**config.mk**
```make
export PLATFORM = ihp-sg13g2
export DESIGN_NAME = tx_arbiter
export DESIGN_NICKNAME = d
export VERILOG_FILES = /design/src/rtl/tx_arbiter.sv
export SDC_FILE = /design/constraint.sdc
export NUM_CORES = 1
export LEC_CHECK = 0
export BUFFER_PORTS_ARGS = -buffer_cell sg13g2_buf_4
export CAP_MARGIN = 10
export CORE_ASPECT_RATIO = 0.5
export CORE_MARGIN = 35
export CORE_UTILIZATION = 35
export CTS_CLUSTER_SIZE = 4
export DETAILED_ROUTE_END_ITERATION = 10
export SLEW_MARGIN = 20
export SYNTH_ARGS = -nofsm -noshare
export SYNTH_HDL_FRONTEND = slang
export SYNTH_SLANG_ARGS = --single-unit
```
**constraint.sdc**
```tcl
create_clock -name clk -period 1.7 [get_ports clk]
set_input_delay 0.255 -clock clk [delete_from_list [all_inputs] [get_ports clk]]
set_output_delay 0.255 -clock clk [all_outputs]
set_load 0.02 [all_outputs]
```
**src/rtl/tx_arbiter.sv**
```systemverilog
// Round-robin arbiter sharing one tx_mux path between N_CH decision channels, one pending order per channel.
// Latency: request edge k -> tx_dv high after edge k+1 when idle and tx_ready; one order outstanding until tx_done or timeout.
// Backpressure: tx_ready low holds grants off; newer requests overwrite older pending ones and are counted in drop_cnt.
module tx_arbiter #(
   parameter int         N_CH        = 4,
   parameter logic [7:0] ADDR_BASE   = 8'd0,
   parameter int         TIMEOUT     = 1024,
   parameter int         FILTER_HOLD = 1
) (
   input  logic                 clk,
   input  logic                 reset_n,
   input  logic [N_CH-1:0]      req_dv,
   input  logic [8*N_CH-1:0]    req_buysell,
   input  logic [32*N_CH-1:0]   req_timestamp,
   input  logic                 tx_ready,
   input  logic                 tx_done,
   output logic [7:0]           tx_addr,
   output logic [7:0]           tx_buysell,
   output logic [31:0]          tx_timestamp,
   output logic                 tx_dv,
   output logic [N_CH-1:0]      pending,
   output logic [7:0]           drop_cnt,
   output logic [7:0]           timeout_cnt
);

   localparam int PW = (N_CH > 1) ? $clog2(N_CH) : 1;
   localparam int CW = $clog2(TIMEOUT);

   typedef enum logic {S_IDLE, S_WAIT} state_t;

   state_t            state_q, state_d;
   logic [PW-1:0]     rr_q, rr_d;
   logic [CW-1:0]     cnt_q, cnt_d;
   logic [N_CH-1:0]   pend_q, pend_d;
   logic [7:0]        bs_q [N_CH];
   logic [7:0]        bs_d [N_CH];
   logic [31:0]       ts_q [N_CH];
   logic [31:0]       ts_d [N_CH];
   logic [7:0]        tx_addr_q, tx_addr_d;
   logic [7:0]        tx_bs_q, tx_bs_d;
   logic [31:0]       tx_ts_q, tx_ts_d;
   logic              tx_dv_q, tx_dv_d;
   logic [7:0]        drop_q, drop_d;
   logic [7:0]        tout_q, tout_d;

   logic              hi_vld, lo_vld;
   logic [PW-1:0]     hi_idx, lo_idx;
   logic [PW-1:0]     gnt_idx;
   logic              do_grant;
   logic [4:0]        n_drop;
   logic [8:0]        drop_sum;

   // Round-robin search: lowest pending index at or above rr_q, else lowest pending overall (wrap).
   always_comb begin
      hi_vld = 1'b0;
      hi_idx = '0;
      lo_vld = 1'b0;
      lo_idx = '0;
      for (int i = N_CH - 1; i >= 0; i--) begin
         if (pend_q[i]) begin
            lo_vld = 1'b1;
            lo_idx = PW'(i);
            if (i >= int'(rr_q)) begin
               hi_vld = 1'b1;
               hi_idx = PW'(i);
            end
         end
      end
      gnt_idx  = hi_vld ? hi_idx : lo_idx;
      do_grant = (state_q == S_IDLE) && tx_ready && (hi_vld || lo_vld);
   end

   // Per-channel capture: newest request wins; overwriting a pending entry not being granted counts a drop.
   always_comb begin
      pend_d = pend_q;
      bs_d   = bs_q;
      ts_d   = ts_q;
      n_drop = '0;
      if (do_grant) begin
         pend_d[gnt_idx] = 1'b0;
      end
      for (int i = 0; i < N_CH; i++) begin
         if (req_dv[i] && !((FILTER_HOLD != 0) && (req_buysell[8*i +: 8] == 8'd0))) begin
            if (pend_q[i] && !(do_grant && (gnt_idx == PW'(i)))) begin
               n_drop = n_drop + 5'd1;
            end
            pend_d[i] = 1'b1;
            bs_d[i]   = req_buysell[8*i +: 8];
            ts_d[i]   = req_timestamp[32*i +: 32];
         end
      end
      drop_sum = 9'(drop_q) + 9'(n_drop);
      drop_d   = drop_sum[8] ? 8'hFF : drop_sum[7:0];
   end

   // Issue FSM: grant from IDLE, then wait for tx_done or the timeout before granting again.
   always_comb begin
      state_d   = state_q;
      rr_d      = rr_q;
      cnt_d     = cnt_q;
      tx_dv_d   = 1'b0;
      tx_addr_d = tx_addr_q;
      tx_bs_d   = tx_bs_q;
      tx_ts_d   = tx_ts_q;
      tout_d    = tout_q;
      case (state_q)
         S_IDLE: begin
            if (do_grant) begin
               tx_dv_d   = 1'b1;
               tx_addr_d = ADDR_BASE + 8'(gnt_idx);
               tx_bs_d   = bs_q[gnt_idx];
               tx_ts_d   = ts_q[gnt_idx];
               rr_d      = (gnt_idx == PW'(N_CH - 1)) ? '0 : gnt_idx + PW'(1);
               cnt_d     = '0;
               state_d   = S_WAIT;
            end
         end
         S_WAIT: begin
            if (tx_done) begin
               state_d = S_IDLE;
            end else if (cnt_q == CW'(TIMEOUT - 1)) begin
               state_d = S_IDLE;
               if (tout_q != 8'hFF) begin
                  tout_d = tout_q + 8'd1;
               end
            end else begin
               cnt_d = cnt_q + CW'(1);
            end
         end
         default: state_d = S_IDLE;
      endcase
   end

   // State registers; reset abandons any outstanding order and clears all counters.
   always_ff @(posedge clk or negedge reset_n) begin
      if (!reset_n) begin
         state_q   <= S_IDLE;
         rr_q      <= '0;
         cnt_q     <= '0;
         pend_q    <= '0;
         tx_addr_q <= '0;
         tx_bs_q   <= '0;
         tx_ts_q   <= '0;
         tx_dv_q   <= 1'b0;
         drop_q    <= '0;
         tout_q    <= '0;
         for (int i = 0; i < N_CH; i++) begin
            bs_q[i] <= '0;
            ts_q[i] <= '0;
         end
      end else begin
         state_q   <= state_d;
         rr_q      <= rr_d;
         cnt_q     <= cnt_d;
         pend_q    <= pend_d;
         tx_addr_q <= tx_addr_d;
         tx_bs_q   <= tx_bs_d;
         tx_ts_q   <= tx_ts_d;
         tx_dv_q   <= tx_dv_d;
         drop_q    <= drop_d;
         tout_q    <= tout_d;
         for (int i = 0; i < N_CH; i++) begin
            bs_q[i] <= bs_d[i];
            ts_q[i] <= ts_d[i];
         end
      end
   end

   assign tx_addr      = tx_addr_q;
   assign tx_buysell   = tx_bs_q;
   assign tx_timestamp = tx_ts_q;
   assign tx_dv        = tx_dv_q;
   assign pending      = pend_q;
   assign drop_cnt     = drop_q;
   assign timeout_cnt  = tout_q;

endmodule

```
### Word-level counts from Yosys, hierarchy flattened

Cells that the tools add are included.

* bits in registers: 236
* input bits: 168
* output and inout port bits: 69
* logic and storage cells: 136

* add/subtract/negate cells: 7
* $lt $le $gt $ge: 6
* equality and inequality tests: 8
* multiplexer cells: 53
* bitwise gates (word level): 5
* reduce and logical (&&, ||, !) cells: 36

Operator list (number)
* binary-select mux 32 bit (select 2 bit): 1
* two-way mux 32 bit: 2
* logical NOT 8 bit: 4
* two-way mux 10 bit: 3
* two-way mux 5 bit: 6
* two-way mux 2 bit: 12
* two-way mux 8 bit: 3
* two-way mux 1 bit: 21
* one-hot mux 10 bit (2 select lines): 1
* binary-select mux 8 bit (select 2 bit): 1
* adder 5 x 1 -> 5 bit (second input constant): 3
* logical AND 1 bit: 15
* adder 10 x 1 -> 10 bit (second input constant): 1
* equality test 10 bit (second input constant): 1
* adder 8 x 5 -> 9 bit: 1
* adder 8 x 1 -> 8 bit (second input constant): 1
* logical NOT 1 bit: 8
* != test 8 bit (second input constant): 1
* nonzero test 2 bit: 4
* != test 2 bit (second input constant): 3
* bitwise AND 4 bit: 1
* equality test 2 bit (second input constant): 2
* >= comparator 1 x 2 -> 1 bit (first input constant): 2
* two-way mux 4 bit: 1
* other kinds (16): 17

### Depth between registers and ports, before layout

Gate-level depths: netlist of run 1.

* word-level depth: 25
* gate-level depth with buffers: 14
* gate-level depth less buffers: 10

### Least setup slack after synthesis of run 1

Ideal clock, no wire load.

* path type: register -> register
* from: reg pend_q[0] (netlist: pending[0])
* to: reg drop_q[3] (netlist: drop_cnt[3])
* arrival: 1.653 ns
* data required time: 1.578 ns
* setup slack: -0.076 ns
* cell stages (with the launch flop): 14
* clock period less this slack: 1.776 ns
* path through: dfrbpq_1 buf_8 or4_1 nand3_1 buf_4 inv_8 nand3_1 a221oi_1 o21ai_1 a21o_1 a221oi_1 buf_4 nand3b_1 mux2_1

* word-level cells in the longest chain between the ends: 19
* elaborated cells between the ends (all ways): 36
* those cells by class: add/sub: 4; eq/ne: 3; mux: 14; reduce/logical: 15

Ends and longest elaborated chain
* start: declaration: line 34 `logic [N_CH-1:0] pend_q, pend_d;`
* start signal: assignment: line 155 `pend_q <= pend_d;`
* two-way mux 2 bit / two-way mux 1 bit (equally long branches): line 60 `if (pend_q[i]) begin`
* two-way mux 2 bit / logical OR 1 bit (equally long branches): line 69, 70
* logical NOT 2 bit / logical AND 1 bit (equally long branches): line 84, 70
* logical AND 1 bit: line 84 `if (pend_q[i] && !(do_grant && (gnt_idx == PW'(i)))) begin`
* logical NOT 1 bit: line 84
* logical AND 1 bit: line 84
* two-way mux 1 bit: line 84
* two-way mux 1 bit: line 83 `if (req_dv[i] && !((FILTER_HOLD != 0) && (req_buysell[8*i +: 8] == 8'd0))) begin`
* (+4 left out)
* two-way mux 5 bit: line 84
* two-way mux 5 bit: line 83
* adder 5 x 1 -> 5 bit: line 85 `n_drop = n_drop + 5'd1;`
* two-way mux 5 bit: line 84
* two-way mux 5 bit (*): line 83
* adder 8 x 5 -> 9 bit (*): line 92 `drop_sum = 9'(drop_q) + 9'(n_drop);`
* two-way mux 8 bit (*): line 93 `drop_d = drop_sum[8] ? 8'hFF : drop_sum[7:0];`
* net drop_d[3]: line 43 `logic [7:0] drop_q, drop_d;`
* end signal: assignment: line 160 `drop_q <= drop_d;`
* end: declaration: line 43

The timed path passes the listed nets; every way through them passes the cells marked *.
A chain may end at the register's enable or synchronous reset.

### Worst setup path after layout of run 1

Same ends and word-level chain as after synthesis.

==> results of run 1 <==
-- cell usage in the layout, fill, tap and decap left out, types with 9 or more instances in the layout --
cell type / Yosys / layout
mux2_1: 194 / 194
nand3_1: 9 / 9
buf_4: 4 / 237
a21o_1: 14 / 14
nand2_1: 32 / 31
a221oi_1: 11 / 11
inv_1: 18 / 18
buf_1: 45 / 182
dfrbpq_1: 236 / 232
buf_16: 0 / 81
mux4_1: 32 / 32
nor2_1: 21 / 21
xnor2_1: 9 / 9
o21ai_1: 19 / 19
a21oi_1: 27 / 26
buf_2: 4 / 21
-- registers in the layout, summed over array words and instances (netlist names), 4 cells and up --
register / count
ts_q: 128
drop_cnt: 8
tx_buysell: 8
cnt_q: 10
tx_timestamp: 32
timeout_cnt: 8
pending: 4
bs_q: 32
-- worst paths after layout --
kind	to	startpoint	slack, ns	cells past startpoint
worst max-delay path	drop_cnt[3]	pending[0]	-0.19	12
worst min-delay path	ts_q[32]	req_timestamp[64]	0.14	2
worst min register to register	cnt_q[9]	cnt_q[9]	0.28	2
min in group asynchronous	ts_q[93]	reset_n	0.21	1
worst max register to register	drop_cnt[3]	pending[0]	-0.19	12
max in group asynchronous	bs_q[23]	reset_n	0.89	4
-- power by group through the flow --
| stage | clock network, mW | registers (mW) | logic [mW] |
|---|---|---|---|
| 2_1_floorplan | 0 | 9.49 | 2.91 |
| 3_3_place_gp | 0 | 9.33 | 5.13 |
| 3_5_place_dp | 0 | 9.36 | 5.17 |
| 4_1_cts | 9.31 | 9.33 | 5.32 |
| 5_1_grt | 9.57 | 9.41 | 5.75 |
| 6_report | 9.28 | 9.32 | 5.39 |
-- per-layer routing --
layer   wire (microns)  GRT usage
Metal2           32500      0.195
Metal3           15700     0.0804
Metal4             763   0.000447
Metal5               3          0
-- cell type report --
cell class	instances	area, sq um	area share
multi-input cells	435	6870	0.251
flip-flops and latches	236	11600	0.423
tie cells	6	43.5	0.00159
inverters	20	127	0.00464
clock buffers	86	3710	0.136
repair buffers	441	5060	0.185
-- logic make-up after synthesis --
| logic type | count (synthesis) | share of synthesized area |
|---|---|---|
| multiplexers | 226 | 0.249 |
| XOR/XNOR | 14 | 0.0107 |
| AO/OA/AOI/OAI | 76 | 0.0425 |
| buffers and inverters | 76 | 0.0325 |
| flip-flops | 236 | 0.608 |
| AND/OR/NAND/NOR | 119 | 0.0569 |
| other | 1 | 0.000382 |
-- repair_timing --
action / 4_1_cts / 5_1_grt
setup buffers: 28 / 6
pin swaps: 11 / 8
endpoints found under the hold margin: 0 / 0
gates resized for setup: 12 / 20
gates cloned: 0 / 0
endpoints found under the setup margin: 38 / 37
==> qor.yml, run 1 <==
worst_setup_path:
  cp_slowest_cell: "or4_1"
  crit_family: "compound AO/OA/AOI/OAI gates"
  worstPathArrival_ns: 2.07
  crit_fanout: 6
  cpMostUsedCell: "a221oi_1"
  cp-end-kind: "register"
  critPathLaunchType: "register"
  path_buf_inv: 4
  cp_data_required_time_ns: 1.88
  worstSetupPathType: "register to register"
  slowest_delay_ns: 0.21
  crit_chain: "or4_1 -> nand3_1 -> buf_2 -> inv_8 -> buf_1 -> a221oi_1 -> o21ai_1 -> a21o_1 -> a221oi_1 -> buf_8 -> nand3b_1 -> mux2_1"
yosys:
  synth-seq-cells: 236
  postSynthAreaPerCell_sq_um: 25.4
  yosys-top-cells-area: "dfrbpq_1, mux2_1, mux4_1, buf_1, a21oi_1"
  synth_seq_area_share: 0.608
  yosys.area.top_type: "dfrbpq_1"
  yosysMostFrequentCell: "dfrbpq_1"
  synth_area_sq_um: 19000
  synthCells: 748
  synth.distinct_cells: 36
  yosys_warnings: 1
  synthTopCellsByCount: "dfrbpq_1, mux2_1, buf_1"
  synth_top_area_frac: 0.608
  synth_ff_type: "dfrbpq_1"
final_layout:
  fin_area_sq_um: 27400
  drive_gt1_frac: 0.294
  antenna_cells: 0
  nNetsFinal: 1384
  area_growth_pct: 43.9
  final_core_util: 0.524
  final_cells: 1224
  fillCellCount: 2637
pwr:
  power_frac_comb: 0.225
  p_clk_frac: 0.387
  leakage_nw: 1850
  p_sw_mw: 5.24
  pwr_density_cell_nw_per_um2: 876
  p_sw_frac: 0.218
  seqPwrFrac: 0.389
  ir_drop_mv: 11.9
  internal-power_mw: 18.8
  finalPower_mw: 24.0
drt:
  drc: 0
  vias_per_cell: 6.22
  wl_per_cell_microns: 40.0
  num_vias: 7615
  firstDrtPassIters: 4
  first_iter_violations: 290
  postRouteAntennaNets: 0
  wl_microns: 49000
sta:
  rsz0062_at_grt: "yes"
  setup_slack_ns: -0.191
  period_share: 1.11
  finalSetupTns_ns: -1.34
  drv_slew: 0
  final_hold_viol_count: 0
  hold_slack_ns: 0.144
  drv_fanout: 1
  slew_headroom: 0.876
  max_freq_mhz: 529
  clock_skew_ns: 0.00926
  setup_violations: 10
  min_period_ns: 1.89
  tightestPinTransition_ns: 0.312
grt:
  grt_max_degree: 17
  grt_overflow: 0
  grt_pass1_wl_microns: 69700
  grt_pass1_vias: 8406
  antenna_found_initial: 0
  grt.total_usage: 0.0659
die:
  die_y_microns: 235
  core_sq_um: 52300
  start_util: 0.364
  well_tap_count: 0
  row_count: 42
  die_w_microns: 400
  die_area_sq_um: 93900
  io_pins: 237
run_status:
  outcome: "complete, but fails checks"
  violations: "fanout limit, setup timing"
run:
  cap_viol_max_count: 0
placement:
  port_buffers: 230
  place_area_sq_um: 23300
  pre_cts_ws_ns: -0.274
  gp_congestion: 0.467
  hpwlAfterDp_microns: 39000
  dp_cells: 1109
clocking:
  clock_sinks: 236
  clockBufferDepth: 3
  ctsHoldBuffers: 0
  cts_tree: "done"
  insertion_delay_ns: 0.30
  path_clk_slew_ns: 0.02
  cts_root_buf: "buf_16"
  numCtsBuffers: 76
  htreeDepth: 4
worst_hold_path:
  holdCritPathClass: "input pin to register"
(Power assumes the default switching activity.)
==> inputs of run 2 (changes only) <==
Settings changed: BUFFER_PORTS_ARGS -buffer_cell sg13g2_buf_4 to default, CAP_MARGIN 10 to 25, DONT_BUFFER_PORTS from default to 1.
==> qor.yml, run 2 (synthesis gave the netlist of run 1 again) <==
run:
  cap_viol_max_count: 0  # unchanged
sta:
  tightestPinTransition_ns: 0.405  # was 0.312 ns
  drv_fanout: 1  # unchanged
  setup_violations: 8  # was 10
  setup_slack_ns: -0.212  # was -0.191 ns
  finalSetupTns_ns: -1.48  # was -1.34 ns
  min_period_ns: 1.91  # was 1.89 ns
  max_freq_mhz: 523  # was 529 MHz
  rsz0062_at_grt: "yes"  # unchanged
  hold_slack_ns: 0.0833  # was 0.144 ns
  clock_skew_ns: 0.00439  # was 0.00926 ns
  period_share: 1.12  # was 1.11
  drv_slew: 0  # unchanged
  final_hold_viol_count: 0  # unchanged
  slew_headroom: 0.838  # was 0.876
pwr:
  internal-power_mw: 17.9  # was 18.8 mW
  seqPwrFrac: 0.428  # was 0.389
  leakage_nw: 2040  # was 1850 nW
  power_frac_comb: 0.167  # was 0.225
  ir_drop_mv: 11.0  # was 11.9 mV
  p_sw_frac: 0.217  # was 0.218
  p_clk_frac: 0.405  # was 0.387
  pwr_density_cell_nw_per_um2: 984  # was 876 nW/um^2
  p_sw_mw: 4.97  # was 5.24 mW
die:
  die_area_sq_um: 93900  # unchanged
  start_util: 0.364  # unchanged
  row_count: 42  # unchanged
  well_tap_count: 0  # unchanged
  die_w_microns: 400  # unchanged
  die_y_microns: 235  # unchanged
  io_pins: 237  # unchanged
  core_sq_um: 52300  # unchanged
worst_setup_path:
  cp-end-kind: "register"  # unchanged
  cp_data_required_time_ns: 1.88  # about the same
  cp_slowest_cell: "a221oi_1"  # was or4_1
  worstSetupPathType: "register to register"  # unchanged
  crit_fanout: 4  # was 6
  r2r_cells: 12  # unchanged
  r2r-end: "drop_cnt[5]"  # was drop_cnt[3]
  slowest_delay_ns: 0.23  # was 0.21 ns
  crit_family: "compound AO/OA/AOI/OAI gates"  # unchanged
  crit_chain: "buf_2 -> nor2b_2 -> o21ai_1 -> or2_1 -> a221oi_1 -> buf_1 -> o21ai_1 -> a21o_1 -> a221oi_1 -> buf_2 -> nor3_2 -> mux2_1"  # was or4_1 -> nand3_1 -> buf_2 -> inv_8 -> buf_1 -> a221oi_1 -> o21ai_1 -> a21o_1 -> a221oi_1 -> buf_8 -> nand3b_1 -> mux2_1
  r2r_start: "pending[0]"  # unchanged
  worstPathArrival_ns: 2.09  # was 2.07 ns
  path_buf_inv: 3  # was 4
  critPathLaunchType: "register"  # unchanged
  ff2ff_setup_slack_ns: -0.21  # was -0.19 ns
drt:
  metal2_length_microns: 30100  # was 32500 microns
  wl_per_cell_microns: 50.2  # was 40.0 microns
  wl_microns: 45200  # was 49000 microns
  postRouteAntennaNets: 0  # unchanged
  wl_metal3_microns: 14300  # was 15700 microns
  first_iter_violations: 444  # was 290
  drc: 0  # unchanged
  vias_per_cell: 7.40  # was 6.22
  num_vias: 6655  # was 7615
  route.metal4.wl_microns: 800  # was 763 microns
  firstDrtPassIters: 5  # was 4
clocking:
  numCtsBuffers: 76  # unchanged
  clock_sinks: 236  # unchanged
  path_clk_slew_ns: 0.02  # about the same
  clockBufferDepth: 3  # unchanged
  ctsHoldBuffers: 0  # unchanged
  cts_tree: "done"  # unchanged
  cts_root_buf: "buf_16"  # unchanged
  htreeDepth: 4  # unchanged
  insertion_delay_ns: 0.30  # about the same
placement:
  dp_cells: 796  # was 1109
  hpwlAfterDp_microns: 34100  # was 39000 microns
  port_buffers: 0  # was 230
  gp_congestion: 0.474  # was 0.467
final_layout:
  final_cell_mix: "dfrbpq_1, mux2_1, buf_1, buf_16"  # was buf_4, dfrbpq_1, mux2_1, buf_1, buf_16
  final_common_cell: "dfrbpq_1"  # was buf_4
  area_growth_pct: 22.4  # was 43.9%
  final_cells: 899  # was 1224
  largest_reg_flops: 128  # unchanged
  top_register: "ts_q"  # unchanged
  antenna_cells: 0  # unchanged
  nNetsFinal: 1060  # was 1384
  drive_gt1_frac: 0.135  # was 0.294
grt:
  grt_pass1_vias: 7171  # was 8406
  grt_pass1_wl_microns: 63000  # was 69700 microns
  antenna_found_initial: 0  # unchanged
  grt_max_degree: 237  # was 17
  grt_overflow: 0  # unchanged
  grt.total_usage: 0.0605  # was 0.0659
run_status:
  violations: "fanout limit, setup timing"  # unchanged
  outcome: "complete, but fails checks"  # unchanged
worst_hold_path:
  holdCritPathClass: "input pin to asynchronous set/reset pin"  # was input pin to register
run 2: cell types whose count changed in the layout (fill, tap and decap cells not counted), sizes merged:
| cell | delta |
|---|---|
| buf | -325 |
run 2: worst register-to-register path, stage delays in order, from the launching register on:
cell,delay [ns]
dfrbpq_2,0.20
buf_2,0.09
nor2b_2,0.13
o21ai_1,0.12
or2_1,0.14
a221oi_1,0.19
buf_1,0.12
o21ai_1,0.08
a21o_1,0.13
a221oi_1,0.23
buf_2,0.17
nor3_2,0.06
mux2_1,0.13
run 2: how the worst max path moves through the flow:
stage                    startpoint           to  slack (ns)  cells past startpoint
global placement    req_buysell[30]     ts_q[12]       -0.16                      7
CTS                      pending[0]  drop_cnt[5]       -0.10                     14
detailed placement  req_buysell[12]  drop_cnt[5]       -0.27                     10
floorplan                pending[0]  drop_cnt[3]       -0.04                     13
global route             pending[0]  drop_cnt[6]       -0.35                     12
finish                   pending[0]  drop_cnt[5]       -0.21                     12
run 2: cell type report:
| type | count | area (sq um) |
|---|---|---|
| fillers | 2812 | 29000 |
| repair buffers | 117 | 980 |
| tie cells | 6 | 43.5 |
| multi-input cells | 435 | 6860 |
| inverters | 20 | 127 |
| clock buffers | 85 | 3700 |
| flip-flops and latches | 236 | 11600 |
run 2: what timing repair did:
action                                  in CTS  in global routing
resized for setup                           11                 11
pin swaps                                    5                  6
setup buffers                               12                  7
hold endpoints to repair                     0                  0
endpoints found under the setup margin      24                 47
run 2: power groups by stage:
| stage | combinational (mW) | clock, mW | sequential (mW) |
|---|---|---|---|
| 6_report | 3.81 | 9.28 | 9.81 |
| 3_5_place_dp | 3.65 | 0 | 9.88 |
| 2_1_floorplan | 2.91 | 0 | 9.49 |
| 4_1_cts | 3.74 | 9.30 | 9.86 |
| 3_3_place_gp | 3.59 | 0 | 9.87 |
| 5_1_grt | 4.10 | 9.55 | 9.93 |
run 2: per-stage QoR:
| step | total power, mW | area (sq um) | util | setup WS, ns |
|---|---|---|---|---|
| global route | 23.6 | 23300 | 0.445 | -0.349 |
| global placement | 13.5 | 19300 | 0.370 | -0.164 |
| CTS | 22.9 | 23200 | 0.443 | -0.102 |
| floorplan | 12.4 | 19100 | - | -0.0392 |
| finish | 22.9 | 23300 | 0.445 | -0.212 |
| detailed placement | 13.5 | 19300 | 0.370 | -0.270 |
run 2: per-layer routing:
metal | vias up | track usage | share of wire
Metal5 | - | 0 | 0.000089
Metal4 | 2 | 0.000358 | 0.018
Metal3 | 162 | 0.0721 | 0.32
Metal2 | 3269 | 0.181 | 0.67
Metal1 | 3222 | - | -
